$ cat src/rtl/mem_sweep_engine.sv
// mem_sweep_engine: self-contained memory write/read-back sweep engine.
// Pauses the CPU timer, writes a selectable pattern across an address window,
// reads it back through a one-stage compare pipeline and counts mismatches.
// Optional first-mismatch capture ports are enabled by defining MEM_SWEEP_ERRLOG_EN.
module mem_sweep_engine #(
    parameter int DATA_WIDTH = 8,
    parameter int ADDR_WIDTH = 16,
    parameter int DEPTH      = 32768,
    parameter int BASE_ADDR  = 0,
    parameter int ERR_WIDTH  = 16
) (
    input  logic                  clk,
    input  logic                  reset,
    input  logic                  start,
    input  logic                  abort,
    input  logic [1:0]            pattern_sel,
    output logic                  busy,
    output logic                  done,
    output logic                  pass,
    output logic [ERR_WIDTH-1:0]  err_count,
    output logic                  cpu_pause,
    output logic [ADDR_WIDTH-1:0] mem_addr,
    output logic [DATA_WIDTH-1:0] mem_wdata,
    output logic                  mem_we,
    output logic                  mem_oe,
`ifdef MEM_SWEEP_ERRLOG_EN
    output logic [ADDR_WIDTH-1:0] first_err_addr,
    output logic [DATA_WIDTH-1:0] first_err_exp,
    output logic [DATA_WIDTH-1:0] first_err_act,
`endif
    input  logic [DATA_WIDTH-1:0] mem_rdata
);

    localparam logic [ADDR_WIDTH-1:0] IDX_LAST = ADDR_WIDTH'(DEPTH - 1);
    localparam logic [ADDR_WIDTH-1:0] BASE     = ADDR_WIDTH'(BASE_ADDR);

    typedef enum logic [2:0] {
        S_IDLE,
        S_PAUSE,
        S_WRITE,
        S_READ,
        S_DRAIN,
        S_DONE
    } state_t;

    state_t                  state_q, state_d;
    logic [ADDR_WIDTH-1:0]   idx_q;
    logic [1:0]              pat_q;
    logic [DATA_WIDTH-1:0]   exp_q;
    logic                    cmp_pending_q;
    logic [ERR_WIDTH-1:0]    err_q, err_d;
    logic                    pass_q;
    logic                    mismatch;
    logic                    accept;
    logic                    aborting;

    // Pattern generator: all arithmetic wraps modulo 2^DATA_WIDTH
    function automatic logic [DATA_WIDTH-1:0] pattern(input logic [1:0] sel,
                                                      input logic [ADDR_WIDTH-1:0] i);
        logic [DATA_WIDTH-1:0] cb;
        logic [DATA_WIDTH-1:0] r;
        for (int unsigned b = 0; b < DATA_WIDTH; b++) begin
            cb[b] = ~b[0];
        end
        case (sel)
            2'd0:    r = ~DATA_WIDTH'(i);
            2'd1:    r = DATA_WIDTH'(i);
            2'd2:    r = i[0] ? ~cb : cb;
            default: r = i[0] ? cb : ~cb;
        endcase
        return r;
    endfunction

    assign accept   = (state_q == S_IDLE) && start;
    assign aborting = (state_q != S_IDLE) && abort;

    // State register
    always_ff @(posedge clk or negedge reset) begin
        if (!reset) begin
            state_q <= S_IDLE;
        end else begin
            state_q <= state_d;
        end
    end

    // Next-state and memory-port decode; strobes follow the current state only
    always_comb begin
        state_d   = state_q;
        busy      = 1'b1;
        done      = 1'b0;
        mem_we    = 1'b0;
        mem_oe    = 1'b0;
        mem_addr  = '0;
        mem_wdata = '0;
        case (state_q)
            S_IDLE: begin
                busy = 1'b0;
                if (start) begin
                    state_d = S_PAUSE;
                end
            end
            S_PAUSE: begin
                state_d = S_WRITE;
            end
            S_WRITE: begin
                mem_we    = 1'b1;
                mem_addr  = BASE + idx_q;
                mem_wdata = pattern(pat_q, idx_q);
                if (idx_q == IDX_LAST) begin
                    state_d = S_READ;
                end
            end
            S_READ: begin
                mem_oe   = 1'b1;
                mem_addr = BASE + idx_q;
                if (idx_q == IDX_LAST) begin
                    state_d = S_DRAIN;
                end
            end
            S_DRAIN: begin
                state_d = S_DONE;
            end
            S_DONE: begin
                done    = 1'b1;
                state_d = S_IDLE;
            end
            default: begin
                state_d = S_IDLE;
            end
        endcase
        if (aborting) begin
            state_d = S_IDLE;
        end
    end

    assign cpu_pause = busy;

    // Sweep index: advances once per access cycle, cleared between phases
    always_ff @(posedge clk or negedge reset) begin
        if (!reset) begin
            idx_q <= '0;
        end else if (aborting) begin
            idx_q <= '0;
        end else if (state_q == S_WRITE || state_q == S_READ) begin
            idx_q <= (idx_q == IDX_LAST) ? '0 : idx_q + ADDR_WIDTH'(1);
        end else begin
            idx_q <= '0;
        end
    end

    // Pattern select is latched at start so the input may change mid-sweep
    always_ff @(posedge clk or negedge reset) begin
        if (!reset) begin
            pat_q <= '0;
        end else if (accept) begin
            pat_q <= pattern_sel;
        end
    end

    // Expected-data stage: holds pattern(idx) for the compare one cycle later
    always_ff @(posedge clk or negedge reset) begin
        if (!reset) begin
            exp_q         <= '0;
            cmp_pending_q <= 1'b0;
        end else begin
            cmp_pending_q <= (state_q == S_READ) && !abort;
            if (state_q == S_READ) begin
                exp_q <= pattern(pat_q, idx_q);
            end
        end
    end

    // Compare result and saturating next error count
    always_comb begin
        mismatch = cmp_pending_q && !abort && (mem_rdata != exp_q);
        err_d    = err_q;
        if (mismatch && (err_q != '1)) begin
            err_d = err_q + ERR_WIDTH'(1);
        end
    end

    // Error counter and pass flag; pass is resolved as DRAIN's final compare lands
    always_ff @(posedge clk or negedge reset) begin
        if (!reset) begin
            err_q  <= '0;
            pass_q <= 1'b0;
        end else if (accept) begin
            err_q  <= '0;
            pass_q <= 1'b0;
        end else if (aborting) begin
            pass_q <= 1'b0;
        end else begin
            err_q <= err_d;
            if (state_q == S_DRAIN) begin
                pass_q <= (err_d == '0);
            end
        end
    end

    assign err_count = err_q;
    assign pass      = pass_q;

`ifdef MEM_SWEEP_ERRLOG_EN
    logic [ADDR_WIDTH-1:0] exp_addr_q;

    // Address of the word whose read data is compared next cycle
    always_ff @(posedge clk or negedge reset) begin
        if (!reset) begin
            exp_addr_q <= '0;
        end else if (state_q == S_READ) begin
            exp_addr_q <= mem_addr;
        end
    end

    // First-mismatch capture; err_q is still zero only for the first one
    always_ff @(posedge clk or negedge reset) begin
        if (!reset) begin
            first_err_addr <= '0;
            first_err_exp  <= '0;
            first_err_act  <= '0;
        end else if (accept) begin
            first_err_addr <= '0;
            first_err_exp  <= '0;
            first_err_act  <= '0;
        end else if (mismatch && (err_q == '0)) begin
            first_err_addr <= exp_addr_q;
            first_err_exp  <= exp_q;
            first_err_act  <= mem_rdata;
        end
    end
`endif

endmodule
$ cat config.mk
export PLATFORM = asap7
export DESIGN_NAME = mem_sweep_engine
export DESIGN_NICKNAME = d
export VERILOG_FILES = /design/src/rtl/mem_sweep_engine.sv
export SDC_FILE = /design/constraint.sdc
export NUM_CORES = 1
export LEC_CHECK = 0
export ABC_AREA = 1
export BUFFER_PORTS_ARGS = -buffer_cell BUFx4_ASAP7_75t_R
export CORE_AREA = 3 3 14.8 12.7
export CORNER = BC
export CTS_CLUSTER_DIAMETER = 10
export CTS_CLUSTER_SIZE = 16
export DETAILED_ROUTE_END_ITERATION = 8
export DIE_AREA = 0 0 17.8 15.7
export PLACE_DENSITY = 0.66
export SLEW_MARGIN = 25
export SYNTH_ARGS = -nofsm -noshare
export SYNTH_HDL_FRONTEND = slang
export SYNTH_SLANG_ARGS = --single-unit
$ cat constraint.sdc
# times in ps, capacitances in fF
create_clock -name clk -period 350 [get_ports clk]
set_input_delay 105 -clock clk [delete_from_list [all_inputs] [get_ports clk]]
set_output_delay 105 -clock clk [all_outputs]
set_load 1 [all_outputs]
==> impl_results.md, run 1 <==
- Status: finished clean
- Die Span X: 17.8 µm
- Clock-pin slew on the worst setup and hold paths: 19 ps
- Std-Cell Rows: 35
- CTS sink cnt: 47
- Yosys reg bits: 47
- H-tree Lvls: 2
- Ys flop type: DFFASRHQNx1
- Cell Area, Synth: 49.0 µm²
- IO Count: 60
- Min Tclk post-route: 323 ps
- Multi-input gate area: 27.9 µm²
- DRC violations left: 0
- Total grt overflow: 0
- Crit end category: output pin
- Area fraction of the dominant cell type after synthesis: 36.3%
- Crit path arrival time: 218 ps
- Pint: 0.000610 W
- NetSw: 0.000474 W
- Reg2reg start: idx_q[0]$_DFF_PN0_
- CTS resizes: 0
- Die height: 15.7 µm
- Crit-path slowest cell: DFFASRHQNx1
- Setup bufs post-CTS: 0
- Final max-slew violation count: 0
- Layout overhead on the synthesized area: 20.5%
- Post-synthesis cell count: 367
- Clock Power Share: 9.6%
- Required @ worst endpoint: 245 ps
- HP Start: idx_q[15]$_DFF_PN0_
- Register area: 17.8 µm²
- Avg WL per Cell: 1.87 µm
- # diodes: 0
- Die Area: 279 µm²
- DRT iter0 DRCs: 88
- Setup TNS: 0 ps
- Max incr delay on CP: 64 ps
- Total routed wirelength: 1010 µm
- Max Fanout on Critical Path: 9
- Setup Crit Path Kind: reg2out
- Ratio of cells with drive above 1 in the final layout: 29.2%
- Gr busiest metal: M2
- Root buf cell: BUFx4
- Library cells used by synthesis: 27
- Synth Warn #: 1
- Detailed Place HPWL: 826 µm
- Initial Utilization: 44.1%
- First-pass GRT wire length: 1600 µm
- Gate power share: 61.8%
- Fin nets: 483
- Sequential share of the synthesized area: 36.3%
- Post-route ant nets: 0
- # hold bufs at CTS: 0
- Max Clock Freq: 3100 MHz
- Cell taking the most area after synthesis: DFFASRHQNx1
- Number of port buffers: 59
- Final Setup Violations: 0
- M4 GRT Util: 1.94%
- Class of the worst hold path: reg2reg
- Tot GR Track Use: 4.39%
- Vias per std cell: 6.14
- Vias: 3,311
- DRT Pass-1 Iters: 2
- Leak Pwr: 31.7 nW
- Pwr Total: 0.00108 W
- Largest net degree at the start of global routing: 48
- Clk Latency, worst-skew pair: 44 ps
- Placer Congestion: 0.522
- M3 track demand over resource: 8.12%
- Layout fillers: 608
- Unrepaired setup endpoints after global routing: false
- Final WS setup: 26.9 ps
- Power Dens Cells: 18,400 mW/mm²
- Worst slack, placed: 28.0 ps
- M2 usage: 10.1%
- Area of the core: 111 µm²
- Worst Skew: 4.03 ps
- CTS tree: done
- Endpoints failing hold: 0
- Number of buffers created by CTS: 5
- Clock buffer depth: 2
- Number of global-route vias before repair: 3,023
- Cell Chain, Critical Path: NOR2x1 > AO21x1 > XOR2x2 > AND2x2 > BUFx4
- Maxcap violations: 0
- Mean Syn Cell Area: 0.134 µm²
- Maximum VDD drop: 3710 µV
- Critical Path Source: pat_q[1]$_DFFE_PN0P_
- Synth top area cells: DFFASRHQNx1 36%, NOR2x1 9.5%, XOR2x2 9.2%, NAND2x1 6.6%, AND3x1 5.4%
- Seq pwr share: 28.6%
- Async SR Flop Fraction: 100%
- Period Utilization, post-route: 92.3%
- Worst rel slew slack: 66.6%
- Type of origin of the critical path: register
- Sw Ratio: 43.7%
- Slew of the pin with the lowest slew margin: 107 ps
## power groups by stage
stage                     combinational [W]  sequential (W)  clock, W
final                              0.000670        0.000310  0.000104
after global routing               0.000706        0.000317  0.000112
after CTS                          0.000678        0.000311  0.000106
after detailed placement           0.000676        0.000316         0
after global placement             0.000673        0.000315         0
after floorplan                    0.000561        0.000291         0
## cell usage in the layout, fill, tap and decap left out, types with 9 or more instances in the layout
| cell type | instances |
|---|---|
| XNOR2x2 | 9 |
| TIEHIx1 | 47 |
| XOR2x2 | 28 |
| AOI21x1 | 13 |
| NAND2x1 | 37 |
| AND2x2 | 12 |
| OAI21x1 | 17 |
| INVx1 | 50 |
| NOR2x1 | 53 |
| BUFx4 | 64 |
| AO21x1 | 23 |
| AND3x1 | 30 |
| DFFASRHQNx1 | 47 |
## area by class of cell
class,count,share of cell area (%)
Multi-Input combinational cell,255,47.3
Sequential cell,47,30.2
Timing Repair Buffer,62,10.6
Inverter,51,3.85
Tie cell,47,3.48
Tap cell,70,3.46
Clock buffer,6,0.987
Clock inverter,1,0.123
## layer usage
metal	vias up	wire, µm
M1	1304	-
M2	1826	426
M3	142	446
M4	39	90
M5	0	45
M6	0	0
M7	-	0
## registers in the layout (all words and copies together) (netlist names)
| register | flops |
|---|---|
| exp_q | 8 |
| state_q | 3 |
| cmp_pending_q | 1 |
| err_count | 16 |
| idx_q | 16 |
| pass | 1 |
| pat_q | 2 |
## worst max-delay path, delay by kind of cell (launching register included)
| kind | cells | cell delay [ps] |
|---|---|---|
| flops | 1 | 64 |
| simple gates | 2 | 45 |
| xor+xnor | 1 | 26 |
| compound gates | 1 | 22 |
| buf+inv | 1 | 17 |
## final timing paths
path                       cells past startpoint                        to  slack, ps
max reg2reg                                   11        idx_q[3]$_DFF_PN0_         69
max                                            5              mem_wdata[4]         27
min in group asynchronous                      1  err_count[8]$_DFFE_PN0P_         70
min reg2reg                                    1       idx_q[15]$_DFF_PN0_         41
min                                            1       idx_q[15]$_DFF_PN0_         41
max in group asynchronous                      1  err_count[5]$_DFFE_PN0P_        248
## logic make-up after synthesis
group / synth area share, %
AO/OA/AOI/OAI: 12.2
AND/OR/NAND/NOR: 32.7
buffers and inverters: 6.60
XOR/XNOR: 12.1
other: 0.0892
flip-flops: 36.3
## metrics by stage
| stage | instances | util [%] | cell area (µm²) | hold WS, ps |
|---|---|---|---|---|
| 6_report | 539 | 53.1 | 59.1 | 41.1 |
| 5_1_grt | 539 | 53.1 | 59.1 | 44.9 |
| 4_1_cts | 539 | 53.1 | 59.1 | 41.7 |
| 3_5_place_dp | 532 | 52.5 | 58.4 | 41.0 |
| 3_3_place_gp | 532 | 52.5 | 58.4 | 41.6 |
| 2_1_floorplan | 413 | - | 51.1 | 39.0 |
## cell usage after synthesis, types with 7 or more instances
master	instances
AO21x1	23
AND2x2	12
XOR2x2	28
OAI21x1	17
AOI21x1	13
BUFx2	12
NOR2x1	53
DFFASRHQNx1	47
INVx1	50
NAND2x1	37
AND3x1	30
NOR2x2	7
XNOR2x2	9
Note: power is estimated with default switching activity, not from simulation.
==> run 2, diff against run 1 <==
--- a/config.mk
+++ b/config.mk
@@ -7,12 +7,12 @@
 export LEC_CHECK = 0
 export ABC_AREA = 1
 export BUFFER_PORTS_ARGS = -buffer_cell BUFx4_ASAP7_75t_R
-export CORE_AREA = 3 3 14.8 12.7
+export CORE_AREA = 1 1 12.8 10.7
 export CORNER = BC
 export CTS_CLUSTER_DIAMETER = 10
 export CTS_CLUSTER_SIZE = 16
 export DETAILED_ROUTE_END_ITERATION = 8
-export DIE_AREA = 0 0 17.8 15.7
+export DIE_AREA = 0 0 13.8 11.7
 export PLACE_DENSITY = 0.66
 export SLEW_MARGIN = 25
 export SYNTH_ARGS = -nofsm -noshare
==> constraint.sdc (replaced) <==
# times in ps, capacitances in fF
create_clock -name clk -period 370 [get_ports clk]
set_input_delay 111 -clock clk [delete_from_list [all_inputs] [get_ports clk]]
set_output_delay 111 -clock clk [all_outputs]
set_load 1 [all_outputs]
==> impl_results.md, run 2 (synthesized netlist as in run 1, its figures left out) <==
- Status: finished clean
- Hold slack: 41.0 ps
- Final max-slew violation count: 0
- CTS sink cnt: 47
- Power Dens Cells: 17,600 mW/mm²
- Dpl cells: 532
- R2R Setup Slk: 90 ps
- Crit path arrival time: 217 ps
- NetSw: 0.000449 W
- Number of port buffers: 59
- Total routed wirelength: 873 µm
- R2R cell count: 11
- Crit-path leading delay family: flip-flops
- First-pass GRT wire length: 1430 µm
- Area of the core: 111 µm²
- Worst slack, placed: 42.3 ps
- Worst rel slew slack: 68.7%
- Gate power share: 60.4%
- Crit end category: output pin
- Ratio of cells with drive above 1 in the final layout: 29.4%
- Endpoints failing hold: 0
- Tot GR Track Use: 6.74%
- Unrepaired setup endpoints after global routing: false
- Layout overhead on the synthesized area: 21.0%
- Layout fillers: 606
- Required @ worst endpoint: 259 ps
- Cell Chain, Critical Path: NOR2x1 > AO21x1 > XOR2x2 > AND2x2 > BUFx4
- # hold bufs at CTS: 0
- Detailed Place HPWL: 692 µm
- Reg2reg start: idx_q[0]$_DFF_PN0_
- Final std cells w/o fill: 540
- Maxcap violations: 0
- Slew of the pin with the lowest slew margin: 100 ps
- Setup TNS: 0 ps
- Largest net degree at the start of global routing: 48
- IO Count: 60
- Initial Utilization: 44.1%
- Die Area: 161 µm²
- Clock buffer depth: 2
- Max Fanout on Critical Path: 9
- Commonest non-fill, non-tap cell in the layout: BUFx4
- Avg WL per Cell: 1.62 µm
- Final Setup Violations: 0
- Maximum VDD drop: 2840 µV
- Clock Power Share: 11.6%
- Clock-pin slew on the worst setup and hold paths: 21 ps
- CTS tree: done
- DRC violations left: 0
- Worst reg2reg path endpoint: idx_q[13]$_DFF_PN0_
- Max Clock Freq: 3050 MHz
- Period Utilization, post-route: 88.6%
- WP buf/inv: 1
- Fin nets: 483
- Vias: 3,272
- Sw Ratio: 43.1%
- Total grt overflow: 0
- Crit. path cell count: 5
- Placer Congestion: 0.528
- Type of origin of the critical path: register
- Crit-path slowest cell: DFFASRHQNx1
- Number of global-route vias before repair: 3,041
- Max incr delay on CP: 64 ps
- Highest-count cells in the layout ignoring fill and taps: 64 x BUFx4, 53 x NOR2x1, 50 x INVx1
- Worst Skew: 3.26 ps
- CTS resizes: 0
- Number of buffers created by CTS: 5
- Root buf cell: BUFx4
- Setup bufs post-CTS: 0
- Vias per std cell: 6.06
- Seq pwr share: 28.0%
- H-tree Lvls: 2
- Class of the worst hold path: reg2reg
- Worst Setup EP: mem_wdata[4]
- Clk Latency, worst-skew pair: 44 ps
- Die height: 11.7 µm
- Die Span X: 13.8 µm
- DRT Pass-1 Iters: 2
- Post-route ant nets: 0
- Final WS setup: 42.3 ps
- Min Tclk post-route: 328 ps
- Final Core Density: 53.3%
- Std-Cell Rows: 35
- Critical Path Source: pat_q[1]$_DFFE_PN0P_
- DRT iter0 DRCs: 18
- Leak Pwr: 32.0 nW
- # diodes: 0
- Pint: 0.000594 W
- Setup Crit Path Kind: reg2out
[run 2: power by group through the flow]
stage	logic (W)	registers (W)	clock network (W)
floorplan	0.000531	0.000275	0
global placement	0.000630	0.000297	0
detailed placement	0.000632	0.000297	0
CTS	0.000635	0.000293	0.000122
global route	0.000660	0.000298	0.000128
finish	0.000630	0.000292	0.000121
[run 2: worst min path at each step]
stage / startpoint / to / slack [ps] / depth (start not counted)
2_1_floorplan: idx_q[15]$_DFF_PN0_ / idx_q[15]$_DFF_PN0_ / 39 / 1
3_3_place_gp: idx_q[15]$_DFF_PN0_ / idx_q[15]$_DFF_PN0_ / 42 / 1
4_1_cts: idx_q[15]$_DFF_PN0_ / idx_q[15]$_DFF_PN0_ / 42 / 1
3_5_place_dp: idx_q[15]$_DFF_PN0_ / idx_q[15]$_DFF_PN0_ / 41 / 1
5_1_grt: idx_q[15]$_DFF_PN0_ / idx_q[15]$_DFF_PN0_ / 44 / 1
6_report: idx_q[15]$_DFF_PN0_ / idx_q[15]$_DFF_PN0_ / 41 / 1
[run 2: final cells by class]
type / instances / area [µm²] / share of cell area (%)
Clock inverter: 2 / 0.175 / 0.295
Tap cell: 70 / 2.04 / 3.44
Timing Repair Buffer: 62 / 6.28 / 10.6
Tie cell: 47 / 2.06 / 3.46
Multi-Input combinational cell: 255 / 27.9 / 47.1
Inverter: 51 / 2.27 / 3.83
Clock buffer: 6 / 0.744 / 1.25
Sequential cell: 47 / 17.8 / 30.0
[run 2: worst register-to-register path: cells and delay by family, from the launching register on]
family / cells / stage delay (ps)
compound gates: 1 / 23
buf+inv: 1 / 12
flops: 1 / 63
simple gates: 9 / 170
[run 2: per-layer routing]
| metal | global-route usage, % | routed length [µm] | vias up | share of wire [%] |
|---|---|---|---|---|
| M5 | 1.87 | 32 | 0 | 3.7 |
| M3 | 12.7 | 394 | 154 | 45 |
| M2 | 16.6 | 378 | 1772 | 43 |
| M4 | 1.90 | 67 | 42 | 7.7 |
| M7 | 0 | 0 | - | 0 |
| M6 | 0 | 0 | 0 | 0 |
| M1 | - | - | 1304 | - |
[run 2: per-stage QoR]
stage / total power, W / area, µm²
5_1_grt: 0.00109 / 59.3
6_report: 0.00104 / 59.3
3_3_place_gp: 0.000927 / 58.4
4_1_cts: 0.00105 / 59.3
2_1_floorplan: 0.000807 / 51.1
3_5_place_dp: 0.000930 / 58.4
==> run 3, diff against run 2 <==
--- a/config.mk
+++ b/config.mk
@@ -5,15 +5,14 @@
 export SDC_FILE = /design/constraint.sdc
 export NUM_CORES = 1
 export LEC_CHECK = 0
-export ABC_AREA = 1
 export BUFFER_PORTS_ARGS = -buffer_cell BUFx4_ASAP7_75t_R
-export CORE_AREA = 1 1 12.8 10.7
+export CORE_AREA = 1 1 12.1 10.1
 export CORNER = BC
 export CTS_CLUSTER_DIAMETER = 10
 export CTS_CLUSTER_SIZE = 16
 export DETAILED_ROUTE_END_ITERATION = 8
-export DIE_AREA = 0 0 13.8 11.7
-export PLACE_DENSITY = 0.66
+export DIE_AREA = 0 0 13.1 11.1
+export PLACE_DENSITY = 0.67
 export SLEW_MARGIN = 25
 export SYNTH_ARGS = -nofsm -noshare
 export SYNTH_HDL_FRONTEND = slang
==> impl_results.md, run 3 <==
- Ys flop type: DFFASRHQNx1
- Min Tclk post-route: 347 ps
- Async SR Flop Fraction: 100%
- Highest-count cells in the layout ignoring fill and taps: 64 x BUFx4, 47 x DFFASRHQNx1, 47 x TIEHIx1
- Setup TNS: 0 ps
- DRT iter0 DRCs: 103
- Power Dens Cells: 13,800 mW/mm²
- Cell taking the most area after synthesis: DFFASRHQNx1
- Std-Cell Rows: 33
- Pwr Total: 0.000738 W
- Dpl cells: 480
- Synth Warn #: 1
- Status: finished clean
- Number of buffers created by CTS: 5
- Vias per std cell: 6.76
- Die Span X: 13.1 µm
- Initial Utilization: 44.0%
- Unrepaired setup endpoints after global routing: false
- Detailed Place HPWL: 669 µm
- Period Utilization, post-route: 93.9%
- Final Core Density: 54.1%
- DRT Pass-1 Iters: 2
- Setup Crit Path Kind: reg2out
- Total routed wirelength: 888 µm
- # diodes: 0
- Slew of the pin with the lowest slew margin: 126 ps
- Avg WL per Cell: 1.82 µm
- Crit end category: output pin
- Layout fillers: 566
- Placer Congestion: 0.558
- Layout overhead on the synthesized area: 23.0%
- H-tree Lvls: 2
- Max Fanout on Critical Path: 16
- Library cells used by synthesis: 28
- Worst rel slew slack: 60.5%
- Leak Pwr: 28.1 nW
- Number of global-route vias before repair: 2,971
- Total grt overflow: 0
- Multi-input gate area: 23.1 µm²
- Type of origin of the critical path: register
- IO Count: 60
- Clock buffer depth: 2
- Min-Delay Path Depth: 1
- CTS tree: done
- Final max-slew violation count: 0
- R2R cell count: 7
- Mean Syn Cell Area: 0.136 µm²
- CTS resizes: 0
- Final std cells w/o fill: 487
- Maximum VDD drop: 6780 µV
- Register area: 17.8 µm²
- Required @ worst endpoint: 259 ps
- Sequential share of the synthesized area: 41.1%
- Die height: 11.1 µm
- Die Area: 145 µm²
- Vias: 3,293
- Post-synthesis cell count: 320
- Top post-synthesis cells by count: 47 x DFFASRHQNx1, 37 x NOR2x1, 31 x INVx1
- Max Clock Freq: 2880 MHz
- Setup bufs post-CTS: 0
- Maxcap violations: 0
- Clk Latency, worst-skew pair: 43 ps
- Crit path arrival time: 236 ps
- Clock-pin slew on the worst setup and hold paths: 19 ps
- Cell Area, Synth: 43.4 µm²
- Largest net degree at the start of global routing: 48
- Root buf cell: BUFx4
- Ratio of cells with drive above 1 in the final layout: 30.9%
- DRC violations left: 0
- First-pass GRT wire length: 1430 µm
- Commonest non-fill, non-tap cell in the layout: BUFx4
- CTS sink cnt: 47
- Class of the worst hold path: reg2reg
- Area fraction of the dominant cell type after synthesis: 41.1%
- Most common cell in the netlist: DFFASRHQNx1
- Number of port buffers: 59
- Tot GR Track Use: 7.57%
- Yosys reg bits: 47
- Area of the core: 98.6 µm²
- Fin nets: 435
- Post-route ant nets: 0
- # hold bufs at CTS: 0
- Synth top area cells: DFFASRHQNx1 41%, NOR2x1 7.5%, AO21x1 5.0%, AND3x1 4.2%, XOR2x2 4.1%
- Final Setup Violations: 0
- Worst Skew: 2.71 ps
- Endpoints failing hold: 0
## run 3: final timing paths
| check | from | slack, ps | endpoint |
|---|---|---|---|
| min | err_count[4]$_DFFE_PN0P_ | 40 | err_count[4]$_DFFE_PN0P_ |
| max reg2reg | idx_q[1]$_DFF_PN0_ | 59 | state_q[1]$_DFFE_PN0P_ |
| min in group asynchronous | reset | 81 | err_count[2]$_DFFE_PN0P_ |
| min reg2reg | err_count[4]$_DFFE_PN0P_ | 40 | err_count[4]$_DFFE_PN0P_ |
| max | state_q[1]$_DFFE_PN0P_ | 23 | mem_addr[9] |
| max in group asynchronous | reset | 263 | exp_q[1]$_DFFE_PN0P_ |
## run 3: worst max-delay path, cell delays in order, from the launching register on
cell and delay [ps]:
DFFASRHQNx1 58, INVx1 25, NAND2x1 66, NOR2x1 17
BUFx4 23
## run 3: cell families after synthesis
logic type | Yosys count | synth area share, %
and+or+nand+nor | 139 | 29.0
AOI/OAI and AO/OA | 71 | 17.5
DFF | 47 | 41.1
buffers and inverters | 44 | 5.65
xor gates and xnor gates | 18 | 6.66
other | 1 | 0.101
## run 3: area by class of cell
type / instances / share of cell area, %
Clock buffer: 7 / 1.72
Sequential cell: 47 / 33.4
Inverter: 31 / 2.54
Timing Repair Buffer: 61 / 11.6
Tap cell: 66 / 3.61
Tie cell: 47 / 3.86
Multi-Input combinational cell: 228 / 43.2
## run 3: stage by stage
step | instance area [µm²] | hold WS [ps] | setup WS (ps)
finish | 53.3 | 40.4 | 22.7
global route | 53.3 | 41.9 | 14.1
CTS | 53.3 | 40.6 | 23.3
detailed placement | 52.4 | 40.4 | 43.6
global placement | 52.4 | 40.4 | 45.6
floorplan | 45.4 | 38.7 | 61.2
## run 3: per-layer routing
metal	wire [µm]	global-route usage, %
M4	86	2.61
M3	389	13.1
M2	383	19.9
M6	0	0
M7	0	0
M5	30	1.85
## run 3: report_power, final
part | switching [W] | internal, W | total [W]
Clock | 0.0000600 | 0.0000629 | 0.000123
Combinational | 0.000189 | 0.000209 | 0.000399
Sequential | 0.0000411 | 0.000175 | 0.000216
Total | 0.000290 | 0.000448 | 0.000738
